**config.mk**
```make
export PLATFORM = ihp-sg13g2
export DESIGN_NAME = cello_tt_eval_seq
export DESIGN_NICKNAME = d
export VERILOG_FILES = /design/src/rtl/cello_tt_eval_seq.sv
export SDC_FILE = /design/constraint.sdc
export NUM_CORES = 1
export LEC_CHECK = 0
export BUFFER_PORTS_ARGS = -buffer_cell sg13g2_buf_2
export CAP_MARGIN = 20
export CORE_MARGIN = 22
export CORE_UTILIZATION = 45
export CTS_BUF_LIST = sg13g2_buf_2
export DETAILED_ROUTE_END_ITERATION = 6
export PLACE_DENSITY = 0.71
export SLEW_MARGIN = 20
export SYNTH_ARGS = -nofsm -noshare
export SYNTH_HDL_FRONTEND = slang
export SYNTH_SLANG_ARGS = --single-unit
```
**constraint.sdc**
```tcl
create_clock -name clk -period 1.2 [get_ports clk]
set_input_delay 0.06 -clock clk [delete_from_list [all_inputs] [get_ports clk]]
set_output_delay 0.06 -clock clk [all_outputs]
set_load 0.02 [all_outputs]
```
**src/rtl/cello_tt_eval_seq.sv**
```systemverilog
// Clocked truth-table evaluator: run-time loadable N_IN-input Boolean function
// with a programmable settle window and a saturating output-transition counter.
module cello_tt_eval_seq #(
  parameter int                    N_IN     = 4,
  parameter logic [(2**N_IN)-1:0]  RESET_TT = 16'hB8AD,
  parameter int                    SETTLE   = 2,
  parameter int                    CNT_W    = 8
) (
  input  logic              clk,
  input  logic              rst_n,
  input  logic              cfg_start,
  input  logic              cfg_valid,
  input  logic              cfg_bit,
  output logic              cfg_ready,
  output logic              cfg_done,
  input  logic              in_valid,
  output logic              in_ready,
  input  logic [N_IN-1:0]   in_vec,
  output logic              out_valid,
  input  logic              out_ready,
  output logic              out_bit,
  output logic [CNT_W-1:0]  toggle_cnt
);

  localparam int DEPTH = 2**N_IN;

  typedef enum logic [1:0] {RUN, SETTLE_WAIT, HOLD, LOAD} state_t;

  state_t            state;
  logic [DEPTH-1:0]  tt;
  logic [DEPTH-1:0]  shadow;
  logic [DEPTH-1:0]  shadow_next;
  logic [N_IN-1:0]   vec_q;
  logic [7:0]        settle_cnt;
  logic [N_IN:0]     load_cnt;
  logic              prev_bit;
  logic              armed;
  logic              in_fire;
  logic              out_fire;
  logic              cfg_fire;

  // armed keeps in_ready low while rst_n is asserted and for the first cycle after.
  // In HOLD the drain and the next accept share one edge, so in_ready follows out_ready.
  assign in_ready    = (state == RUN && armed) || (state == HOLD && out_ready);
  assign in_fire     = in_valid && in_ready;
  assign out_fire    = out_valid && out_ready;
  assign cfg_fire    = cfg_valid && cfg_ready;
  assign shadow_next = {shadow[DEPTH-2:0], cfg_bit};

  // NOTE: the shadow register has no reset; every bit is overwritten before a commit,
  // and an aborted load never reaches the active table.
  always_ff @(posedge clk) begin
    if (cfg_fire) shadow <= shadow_next;
  end

  always_ff @(posedge clk or negedge rst_n) begin
    if (!rst_n) begin
      state      <= RUN;
      tt         <= RESET_TT;
      vec_q      <= '0;
      settle_cnt <= '0;
      load_cnt   <= '0;
      prev_bit   <= 1'b0;
      armed      <= 1'b0;
      out_valid  <= 1'b0;
      out_bit    <= 1'b0;
      cfg_ready  <= 1'b0;
      cfg_done   <= 1'b0;
      toggle_cnt <= '0;
    end else begin
      armed    <= 1'b1;
      cfg_done <= 1'b0;

      // NOTE: later non-blocking assignments in this block override earlier ones,
      // so the drain clears out_valid and an SETTLE=0 accept may set it again.
      if (out_fire) begin
        if (out_bit != prev_bit && toggle_cnt != '1) toggle_cnt <= toggle_cnt + 1'b1;
        prev_bit  <= out_bit;
        out_valid <= 1'b0;
      end

      if (in_fire) begin
        vec_q      <= in_vec;
        settle_cnt <= 8'(SETTLE);
        if (SETTLE == 0) begin
          out_bit   <= tt[in_vec];
          out_valid <= 1'b1;
          state     <= HOLD;
        end else begin
          state     <= SETTLE_WAIT;
        end
      end

      case (state)
        RUN: begin
          if (!in_fire && cfg_start) begin
            state     <= LOAD;
            load_cnt  <= (N_IN+1)'(DEPTH);
            cfg_ready <= 1'b1;
          end
        end
        SETTLE_WAIT: begin
          if (settle_cnt == '0) begin
            out_bit   <= tt[vec_q];
            out_valid <= 1'b1;
            state     <= HOLD;
          end else begin
            settle_cnt <= settle_cnt - 1'b1;
          end
        end
        HOLD: begin
          if (out_fire && !in_fire) state <= RUN;
        end
        LOAD: begin
          if (cfg_fire) begin
            load_cnt <= load_cnt - 1'b1;
            if (load_cnt == (N_IN+1)'(1)) begin
              tt         <= shadow_next;
              cfg_done   <= 1'b1;
              cfg_ready  <= 1'b0;
              toggle_cnt <= '0;
              prev_bit   <= 1'b0;
              state      <= RUN;
            end
          end
        end
        default: state <= RUN;
      endcase
    end
  end

endmodule

```
==> qor.csv, run 1 <==
stage,metric,value,unit
power_and_ir_drop,Switching Share,23.0,%
setup_path,Critical R2R Launch,load_cnt[0],
route,drt via density,5.88,
place,dpl ws,0.0946,ns
logic_synthesis,mux contribution to synthesized area,12.2,%
timing,max-fanout violation count,1,
logic_synthesis,"count leader, synth",dfrbpq_1,
clock_tree,TritonCTS Buffers,17,
logic_synthesis,Simple-Gate Fraction of Synth Area,15.1,%
clock_tree,CTS resizes,0,
clock_tree,clk slew on worst S/H paths,0.05,ns
route,via count,1886,
setup_path,Crit path arrival time,1.30,ns
cells_and_area,Synth-to-Final Area Change,13.0,%
timing,worst hold margin,0.0545,ns
setup_path,crit-path cells,nand2b_1 > nor4_2 > nand4_1 > buf_4 > buf_2 > mux2_1,
clock_tree,Hold Buf Count CTS,6,
place,Detailed Place HPWL,5900,um
clock_tree,Clock Latency Late Sink,0.32,ns
power_and_ir_drop,worst vdd ir,8400,uV
logic_synthesis,xor/xnor share of the synthesized area,3.34,%
global_route,Total GRT Usage,4.87,%
die,Tapcell Cnt,0,
setup_path,crit start category,flop,
die,Initial Utilization,45.8,%
timing,Final Hold Viols,0,
logic_synthesis,synthesized area per cell,21.6,sq um
die,Core Region,0.0114,sq mm
power_and_ir_drop,Comb pwr share,21.3,%
logic_synthesis,Synth top area share,60.1,%
timing,relative slew slack,87.6,%
global_route,vias in the first global route,2022,
timing,max-slew violations,0,
power_and_ir_drop,pwr/cell area,1110,mW/mm^2
clock_tree,Root Driver,buf_2,
clock_tree,CTS max path bufs,2,
setup_path,"slowest stage delay, CP",0.24,ns
setup_path,CP Launch Point,load_cnt[0],
route,final antenna-violating net count,0,
place,placed insts,298,
logic_synthesis,Main synth FF type,dfrbpq_1,
setup_path,CP max stage cell,dfrbpq_1,
logic_synthesis,Cell variety after synth,31,
cells_and_area,final-stage net count,334,
logic_synthesis,Yosys top cell by area,dfrbpq_1,
logic_synthesis,#FFs+latches synth,64,
logic_synthesis,warnings from Yosys,1,
timing,RSZ-0062 raised after global routing,false,
timing,Final min period,1.10,ns
global_route,first-pass GRT wire length,12600,um
timing,Final setup violation count,0,
power_and_ir_drop,Psw,1.50,mW
die,die area,0.0230,sq mm
logic_synthesis,sequential area share after synthesis,60.1,%
die,die width,152,um
die,Die Y,152,um
power_and_ir_drop,Total Power,6.52,mW
worst_hold_path,Hold Path Class,in -> reg,
place,count of input and output buffers,23,
power_and_ir_drop,Power Internal,5.01,mW
cells_and_area,final non-filler cell total,321,
route,routed len/inst,24.3,um
clock_tree,H-Tree Depth,4,
route,Iter 0 DRT Violations,68,
logic_synthesis,largest family of logic cells by synthesized area,simple AND/OR/NAND/NOR gates,
logic_synthesis,synth cell count leaders,"dfrbpq_1, mux2_1, o21ai_1",
setup_path,critical path peak fanout,8,
route,Routed WL,7810,um
timing,Total Neg Setup Slack,0,ns
die,cell row count,28,
clock_tree,Num Clock Sinks,64,
timing,final worst slack,0.0970,ns
power_and_ir_drop,Seq pwr share,67.6,%
logic_synthesis,ranking of synthesized cells by area,"dfrbpq_1, mux2_1, o21ai_1",
power_and_ir_drop,Clock Power Share,11.0,%
timing,Tightest Pin Transition,0.311,ns
status,status,finished with violations,
logic_synthesis,Compound-Gate Fraction of Synth Area,6.68,%
global_route,largest net degree at the start of global routing,17,
place,gpl congestion,0.509,
setup_path,Crit Path Class,reg -> reg,
setup_path,CP required,1.40,ns
worst_hold_path,hold path startpoint,cfg_start,
timing,clock skew,0.00851,ns
setup_path,crit end category,flop,
timing,Max Fclk,907,MHz
die,I/O pins,24,
cells_and_area,layout cell share with drive strength beyond 1,15.9,%
route,drt first pass iters,5,
clock_tree,CTS tree,built,
logic_synthesis,synthesized instance count,241,
clock_tree,post-CTS setup buffers,0,
global_route,total grt overflow,0,
cells_and_area,ANT cells,0,
flow_run,# Max-Cap Violations,0,
route,DR DRC count,0,
logic_synthesis,Mapped Area,0.00522,sq mm
status,failing checks,max-fanout violations,
power_and_ir_drop,leakage,377,nW
global_route,initial antenna violation count,0,
timing,final critical-path share of the clock period,91.9,%
[cell type report]
| class | instances | area [sq um] |
|---|---|---|
| clock buffer | 17 | 154 |
| fill | 620 | 5490 |
| inverter | 7 | 39.9 |
| multi-input combinational | 163 | 1950 |
| sequential | 64 | 3140 |
| tie | 16 | 116 |
| timing repair buffer | 54 | 499 |
[cells by family (layout without fill, tap and decap cells)]
| kind of cell | count (synthesis) | after routing |
|---|---|---|
| multiplexers | 33 | 33 |
| other | 1 | 16 |
| AO/OA/AOI/OAI | 36 | 36 |
| AND/OR/NAND/NOR | 82 | 82 |
| flip-flops | 64 | 64 |
| buffers and inverters | 13 | 78 |
| XOR/XNOR | 12 | 12 |
[metrics by stage]
stage                     util (%)  instance area, sq um
after floorplan                  -                  5330
after global placement        49.6                  5640
after detailed placement      49.6                  5640
after CTS                     51.8                  5890
after global routing          51.8                  5890
final                         51.8                  5890
[power groups by stage]
stage / clock (mW) / sequential, mW / combinational [mW]
4_1_cts: 0.742 / 4.42 / 1.41
6_report: 0.720 / 4.41 / 1.39
3_3_place_gp: 0 / 4.45 / 1.35
3_5_place_dp: 0 / 4.47 / 1.39
2_1_floorplan: 0 / 4.36 / 1.07
5_1_grt: 0.820 / 4.49 / 1.54
[metal layers]
| layer | part of all wire, % | wire length, um | vias up | track usage (%) |
|---|---|---|---|---|
| Metal5 | 0 | 0 | - | 0 |
| Metal3 | 44 | 3420 | 26 | 7.91 |
| Metal1 | - | - | 1048 | - |
| Metal2 | 54 | 4220 | 812 | 11.9 |
| Metal4 | 2.1 | 163 | 0 | 0.218 |
[state kept, by name, indices dropped and copies added, names as in the netlist]
name	flops
vec_q	4
toggle_cnt	8
armed	1
load_cnt	5
tt	16
out_bit	1
out_valid	1
prev_bit	1
shadow	15
cfg_done	1
settle_cnt	8
cfg_ready	1
state	2
[critical path, delay by kind of cell, from the launching register on]
kind	cells	cell delay, ns
buffers and inverters	2	0.25
multiplexers	1	0.14
AND/OR/NAND/NOR	3	0.35
flip-flops	1	0.24
[worst paths after layout]
kind | slack, ns | depth (start not counted) | to
min | 0.05 | 4 | state[0]
min reg2reg | 0.29 | 1 | tt[15]
max in group asynchronous | 0.79 | 3 | tt[3]
max | 0.1 | 6 | tt[1]
min in group asynchronous | 0.12 | 2 | tt[13]
max reg2reg | 0.1 | 6 | tt[1]
[cells in the final DEF, fill, tap and decap left out]
master	Yosys	layout
nand4_1	5	5
dlygate4sd3_1	0	6
o21ai_1	23	23
xnor2_1	6	6
a221oi_1	2	2
or2_1	1	1
or4_1	1	1
buf_2	2	42
or3_1	1	1
mux2_1	31	31
and4_1	2	2
inv_2	1	1
nand2_1	20	20
nand2b_1	7	7
a21o_1	3	3
nand3_1	9	9
nor2_1	14	14
inv_1	6	6
nor2_2	1	1
nor2b_1	8	8
tiehi	1	16
mux4_1	2	2
and2_1	3	3
nor4_2	5	5
nor2b_2	1	1
xor2_1	6	6
buf_1	0	22
nand3b_1	2	2
dfrbpq_1	64	64
nor3_1	2	2
buf_4	3	1
a21oi_1	8	8
(Power assumes the default switching activity.)
==> inputs of run 2 (changes only) <==
--- a/config.mk
+++ b/config.mk
@@ -8,10 +8,10 @@
 export BUFFER_PORTS_ARGS = -buffer_cell sg13g2_buf_2
 export CAP_MARGIN = 20
 export CORE_MARGIN = 22
-export CORE_UTILIZATION = 45
+export CORE_UTILIZATION = 60
 export CTS_BUF_LIST = sg13g2_buf_2
 export DETAILED_ROUTE_END_ITERATION = 6
-export PLACE_DENSITY = 0.71
+export PLACE_DENSITY = 0.89
 export SLEW_MARGIN = 20
 export SYNTH_ARGS = -nofsm -noshare
 export SYNTH_HDL_FRONTEND = slang
==> run 2 against run 1 <==
Compared with the run above: the flow still finishes with violations (max-fanout violations); final area is 0.28% higher; via count is 1.6% higher; final cell count is 0.31% lower; count of clock-buffer cells in the layout stayed put; global-route usage is 1.2 points higher; non-clock buffer count is 1 lower; routed wire length is 0.37% higher; sequential cell count stayed put; sequential share of layout area is 0.15 points lower; critical path depth stayed put; clock power is 2% lower; combinational power is 3% higher; highest routed layer unchanged.
==> qor.csv, run 2 (synthesized netlist as in run 1, its figures left out) <==
stage,metric,value,unit,change
status,status,finished with violations,,
status,failing checks,max-fanout violations,,
timing,worst hold margin,0.0491,ns,-0.00541 ns
power_and_ir_drop,leakage,196,nW,-48%
power_and_ir_drop,pwr/cell area,1110,mW/mm^2,+0.29%
place,Detailed Place HPWL,5890,um,-0.16%
clock_tree,Root Driver,buf_2,,
timing,clock skew,0.00845,ns,-0.0000625 ns
setup_path,crit path buf inv count,2,,unchanged
clock_tree,CTS max path bufs,2,,unchanged
timing,Final Hold Viols,0,,unchanged
setup_path,"Top cell by count, worst path",buf_2,,
route,Routed WL,7840,um,+0.37%
die,die width,137,um,-9.5%
global_route,Total GRT Usage,6.06,%,+1.2 points
setup_path,Crit Path Class,reg -> reg,,
die,Core Region,0.00845,sq mm,-26%
setup_path,CP required,1.40,ns,about the same
global_route,vias in the first global route,2024,,+0.099%
route,via count,1916,,+1.6%
setup_path,CP Launch Point,load_cnt[1],,
cells_and_area,most frequent cells in the layout,"dfrbpq_1, buf_2, mux2_1",,
route,routed len/inst,24.5,um,+0.68%
cells_and_area,max reg flops,16,,unchanged
timing,max-slew violations,0,,unchanged
global_route,initial antenna violation count,0,,unchanged
cells_and_area,# fillers,372,,-40%
cells_and_area,ANT cells,0,,unchanged
die,cell row count,24,,-14%
clock_tree,post-CTS setup buffers,0,,unchanged
flow_run,# Max-Cap Violations,0,,unchanged
route,DR DRC count,0,,unchanged
global_route,first-pass GRT wire length,12800,um,+1.8%
cells_and_area,multi-input combinational cell area,0.00195,sq mm,unchanged
worst_hold_path,Hold Path Class,in -> reg,,
cells_and_area,largest reg by FF count,tt,,
route,Iter 0 DRT Violations,87,,+28%
timing,Final min period,1.12,ns,+0.0210 ns
setup_path,crit-path cells,nand2b_1 > nor4_2 > nand4_1 > buf_2 > buf_2 > mux2_1,,
die,Initial Utilization,61.7,%,+16 points
global_route,largest net degree at the start of global routing,17,,unchanged
cells_and_area,layout cell share with drive strength beyond 1,16.9,%,+0.99 points
setup_path,Critical R2R Launch,load_cnt[1],,
cells_and_area,Synth-to-Final Area Change,13.3,%,
timing,Tightest Pin Transition,0.312,ns,+0.00161 ns
clock_tree,Num Clock Sinks,64,,unchanged
setup_path,crit start category,flop,,
cells_and_area,"most common cell after layout, fill and taps aside",dfrbpq_1,,
setup_path,critical path peak fanout,8,,unchanged
timing,relative slew slack,87.5,%,about the same
place,count of input and output buffers,23,,unchanged
route,drt via density,5.99,,+1.9%
cells_and_area,Layout Utilization,70.0,%,+18 points
cells_and_area,final-stage net count,333,,-0.30%
timing,Final setup violation count,0,,unchanged
die,Die Y,137,um,-9.5%
die,Tapcell Cnt,0,,unchanged
setup_path,CP top delay family,simple AND/OR/NAND/NOR gates,,
cells_and_area,FF/Latch Area,0.00314,sq mm,unchanged
clock_tree,CTS tree,built,,
cells_and_area,biggest regs,"tt (16), shadow (15)",,
die,I/O pins,24,,unchanged
timing,Total Neg Setup Slack,0,ns,unchanged
power_and_ir_drop,worst vdd ir,10500,uV,+25%
setup_path,CP max stage cell,dfrbpq_1,,
route,final antenna-violating net count,0,,unchanged
clock_tree,TritonCTS Buffers,17,,unchanged
timing,max-fanout violation count,1,,unchanged
place,placed insts,296,,-0.67%
global_route,total grt overflow,0,,unchanged
clock_tree,clk slew on worst S/H paths,0.06,ns,about the same
cells_and_area,final non-filler cell total,320,,-0.31%
timing,Max Fclk,890,MHz,-1.9%
clock_tree,H-Tree Depth,4,,unchanged
setup_path,crit end category,flop,,
setup_path,"slowest stage delay, CP",0.21,ns,-0.03 ns
route,drt first pass iters,4,,-1
place,gpl congestion,0.517,,+1.8%
clock_tree,Clock Latency Late Sink,0.32,ns,about the same
die,die area,0.0188,sq mm,-18%
power_and_ir_drop,Total Power,6.55,mW,+0.56%
setup_path,Crit path arrival time,1.32,ns,+0.02 ns
worst_hold_path,hold path startpoint,cfg_start,,
timing,final critical-path share of the clock period,93.7,%,+1.7 points
-- run 2: cell count changes in the layout (fill, tap and decap cells not counted), sizes merged --
cell / previous run / this run
dlygate4sd3: 6 / 7
buf: 65 / 63
-- run 2: area by class of cell --
| type | instances | area share (%) |
|---|---|---|
| Sequential cell | 64 | 53.1 |
| Multi-Input combinational cell | 163 | 33.0 |
| Timing Repair Buffer | 53 | 8.72 |
| Clock buffer | 17 | 2.61 |
| Inverter | 7 | 0.675 |
| Tie cell | 16 | 1.96 |
-- run 2: where the power goes --
part / total (mW) / switching [mW] / internal (mW)
registers: 4.42 / 0.482 / 3.93
logic: 1.43 / 0.616 / 0.810
clock network: 0.709 / 0.435 / 0.274
total: 6.55 / 1.53 / 5.02
-- run 2: path summary, 6_finish.rpt --
check | slack (ns) | endpoint | cells past startpoint
setup / recovery | 0.08 | tt[10] | 6
hold reg to reg | 0.29 | tt[12] | 2
hold / removal | 0.05 | state[0] | 4
setup reg to reg | 0.08 | tt[10] | 6
max in group asynchronous | 0.48 | vec_q[1] | 4
min in group asynchronous | 0.35 | settle_cnt[5] | 2
-- run 2: tightest hold or removal path, stage by stage --
cell and delay [ns]:
buf_2 0.06, nor2b_1 0.08, nand2b_1 0.06, nand3b_1 0.07
-- run 2: stage by stage --
| step | setup WS (ns) | instance area, sq um |
|---|---|---|
| floorplan | 0.132 | 5330 |
| global placement | 0.119 | 5640 |
| detailed placement | 0.0597 | 5640 |
| CTS | 0.0383 | 5900 |
| global route | -0.0000226 | 5910 |
| finish | 0.0761 | 5910 |
-- run 2: what timing repair did --
item | in CTS | in global routing
setup endpoints to repair | 0 | 10
resized for setup | 0 | 3
hold buffers | 7 | 0
endpoints found under the hold margin | 11 | 0
-- run 2: per-layer routing --
metal,track usage (%),vias up,wire [um]
Metal3,8.70,8,3280
Metal4,0,0,90
Metal5,0,-,0
Metal1,-,1043,-
Metal2,16.6,865,4480
==> inputs of run 3 (changes only) <==
--- a/config.mk
+++ b/config.mk
@@ -12,7 +12,7 @@
 export CTS_BUF_LIST = sg13g2_buf_2
 export DETAILED_ROUTE_END_ITERATION = 6
 export PLACE_DENSITY = 0.89
-export SLEW_MARGIN = 20
+export SLEW_MARGIN = 15
 export SYNTH_ARGS = -nofsm -noshare
 export SYNTH_HDL_FRONTEND = slang
 export SYNTH_SLANG_ARGS = --single-unit
==> constraint.sdc (replaced) <==
create_clock -name clk -period 1.2 [get_ports clk]
set_input_delay 0 -clock clk [delete_from_list [all_inputs] [get_ports clk]]
set_output_delay 0 -clock clk [all_outputs]
set_load 0.02 [all_outputs]
==> run 3 against run 2 <==
Compared with the run above: the flow still finishes with violations (max-fanout violations); clock power fell by 2%; count of clock-buffer cells in the layout unchanged; critical path depth is the same; combinational power is 3% lower; critical endpoint is now tt[1]; largest cell class unchanged.
==> qor.csv, run 3 (synthesized netlist as in run 1, its figures left out) <==
stage,metric,value,unit,change
route,Metal3 routed WL,3300,um,+0.61%
clock_tree,clk slew on worst S/H paths,0.05,ns,about the same
timing,Max Fclk,883,MHz,-0.80%
worst_hold_path,worst hold path depth,4,,unchanged
timing,Final Hold Viols,0,,unchanged
cells_and_area,most frequent cells in the layout,"dfrbpq_1, buf_2, mux2_1",,
clock_tree,Root Driver,buf_2,,
die,die width,137,um,unchanged
timing,clock skew,0.00621,ns,-0.00223 ns
route,routed length on Metal4,133,um,+48%
cells_and_area,Synth-to-Final Area Change,14.2,%,
global_route,total grt overflow,0,,unchanged
setup_path,Critical R2R Launch,load_cnt[0],,
timing,max-fanout violation count,1,,unchanged
flow_run,# Max-Cap Violations,0,,unchanged
die,Die Y,137,um,unchanged
status,failing checks,max-fanout violations,,
power_and_ir_drop,leakage,191,nW,-2.5%
worst_hold_path,hold path startpoint,in_valid,,
route,Routed WL,7670,um,-2.1%
timing,Final setup violation count,0,,unchanged
global_route,initial antenna violation count,0,,unchanged
setup_path,crit end category,flop,,
setup_path,CP required,1.40,ns,about the same
route,drt first pass iters,4,,unchanged
cells_and_area,final-stage net count,339,,+1.8%
cells_and_area,biggest regs,"tt (16), shadow (15)",,
setup_path,crit start category,flop,,
setup_path,Reg2Reg Depth,6,,unchanged
setup_path,flop2flop setup slack,0.07,ns,about the same
setup_path,Crit path arrival time,1.33,ns,about the same
cells_and_area,layout cell share with drive strength beyond 1,16.3,%,-0.62 points
clock_tree,Clock Latency Late Sink,0.31,ns,about the same
route,via count,1937,,+1.1%
clock_tree,TritonCTS Buffers,17,,unchanged
route,final antenna-violating net count,0,,unchanged
die,Initial Utilization,61.7,%,unchanged
clock_tree,CTS tree,built,,
place,Detailed Place HPWL,5800,um,-1.5%
route,routed len/inst,23.5,um,-3.9%
setup_path,Crit Reg-Reg Endpoint,tt[1],,
clock_tree,Num Clock Sinks,64,,unchanged
cells_and_area,max reg flops,16,,unchanged
cells_and_area,"most common cell after layout, fill and taps aside",dfrbpq_1,,
route,Metal2 WL,4240,um,-5.2%
timing,max-slew violations,0,,unchanged
status,status,finished with violations,,
place,gpl congestion,0.512,,-0.99%
die,I/O pins,24,,unchanged
power_and_ir_drop,worst vdd ir,7400,uV,-30%
route,Iter 0 DRT Violations,91,,+4.6%
timing,Tightest Pin Transition,0.333,ns,+0.0206 ns
worst_hold_path,WHS Endpoint,state[0],,
global_route,Total GRT Usage,5.97,%,-0.095 points
clock_tree,CTS max path bufs,2,,unchanged
die,Tapcell Cnt,0,,unchanged
setup_path,critical path peak fanout,8,,unchanged
global_route,first-pass GRT wire length,12600,um,-1.4%
die,Core Region,0.00845,sq mm,unchanged
cells_and_area,# fillers,372,,unchanged
die,die area,0.0188,sq mm,unchanged
timing,RSZ-0062 raised after global routing,false,,
timing,Final min period,1.13,ns,+0.00901 ns
global_route,vias in the first global route,2073,,+2.4%
place,count of input and output buffers,23,,unchanged
clock_tree,H-Tree Depth,4,,unchanged
power_and_ir_drop,pwr/cell area,1090,mW/mm^2,-1.5%
global_route,largest net degree at the start of global routing,17,,unchanged
cells_and_area,multi-input combinational cell area,0.00195,sq mm,unchanged
worst_hold_path,Hold Path Class,in -> reg,,
cells_and_area,ANT cells,0,,unchanged
cells_and_area,largest reg by FF count,tt,,
timing,final critical-path share of the clock period,94.4,%,+0.75 points
timing,worst hold margin,0.0323,ns,-0.0168 ns
setup_path,Crit Path Class,reg -> reg,,
cells_and_area,FF/Latch Area,0.00314,sq mm,about the same
route,DR DRC count,0,,unchanged
route,drt via density,5.94,,-0.76%
timing,relative slew slack,86.7,%,-0.82 points
die,cell row count,24,,unchanged
timing,Total Neg Setup Slack,0,ns,unchanged
==> run 3: worst max-delay path by stage <==
| stage | startpoint | slack (ns) | depth (start not counted) | end |
|---|---|---|---|---|
| floorplan | toggle_cnt[5] | 0.13 | 5 | toggle_cnt[3] |
| global placement | load_cnt[0] | 0.13 | 6 | tt[4] |
| detailed placement | load_cnt[0] | 0.07 | 6 | tt[9] |
| CTS | state[1] | 0.05 | 5 | vec_q[1] |
| global route | out_valid | 0.001 | 5 | toggle_cnt[6] |
| finish | load_cnt[0] | 0.07 | 6 | tt[1] |
==> run 3: report_power, final <==
group	switching [mW]	total [mW]	internal, mW
Combinational	0.580	1.38	0.805
Sequential	0.485	4.42	3.94
Clock	0.421	0.695	0.273
Total	1.49	6.50	5.02
==> run 3: worst max-delay path, stage by stage (launching register included) <==
cell and delay, ns:
dfrbpq_1 0.25, nand2b_1 0.09, nor4_2 0.12, nand4_1 0.13, buf_2 0.14, buf_2 0.13
mux2_1 0.15
==> run 3: timing repair <==
| action | 4_1_cts | 5_1_grt |
|---|---|---|
| setup buffers | 0 | 3 |
| hold buffers | 9 | 0 |
| hold endpoints to repair | 11 | 0 |
| endpoints found under the setup margin | 0 | 9 |
| gates resized for setup | 0 | 1 |
==> run 3: area by class of cell <==
type	count	area share (%)
tie	16	1.95
clock buffer	17	2.59
sequential	64	52.7
inverter	7	0.670
timing repair buffer	59	9.38
multi-input combinational	163	32.7
==> run 3: layer usage <==
metal   GRT usage [%]  share of wire, %
Metal4              0               1.7
Metal5              0                 0
Metal3           9.58                43
Metal2           15.0                55
==> run 3: through the flow <==
step           util (%)  total power, mW  area (sq um)  std cells  setup slack [ns]
4_1_cts            70.2             6.54          5930        323            0.0516
6_report           70.5             6.50          5950        326            0.0671
3_3_place_gp       66.6             5.76          5630        297             0.135
3_5_place_dp       66.6             5.84          5630        297            0.0736
5_1_grt            70.5             6.82          5950        326          0.000977
2_1_floorplan         -             5.43          5330        256             0.132
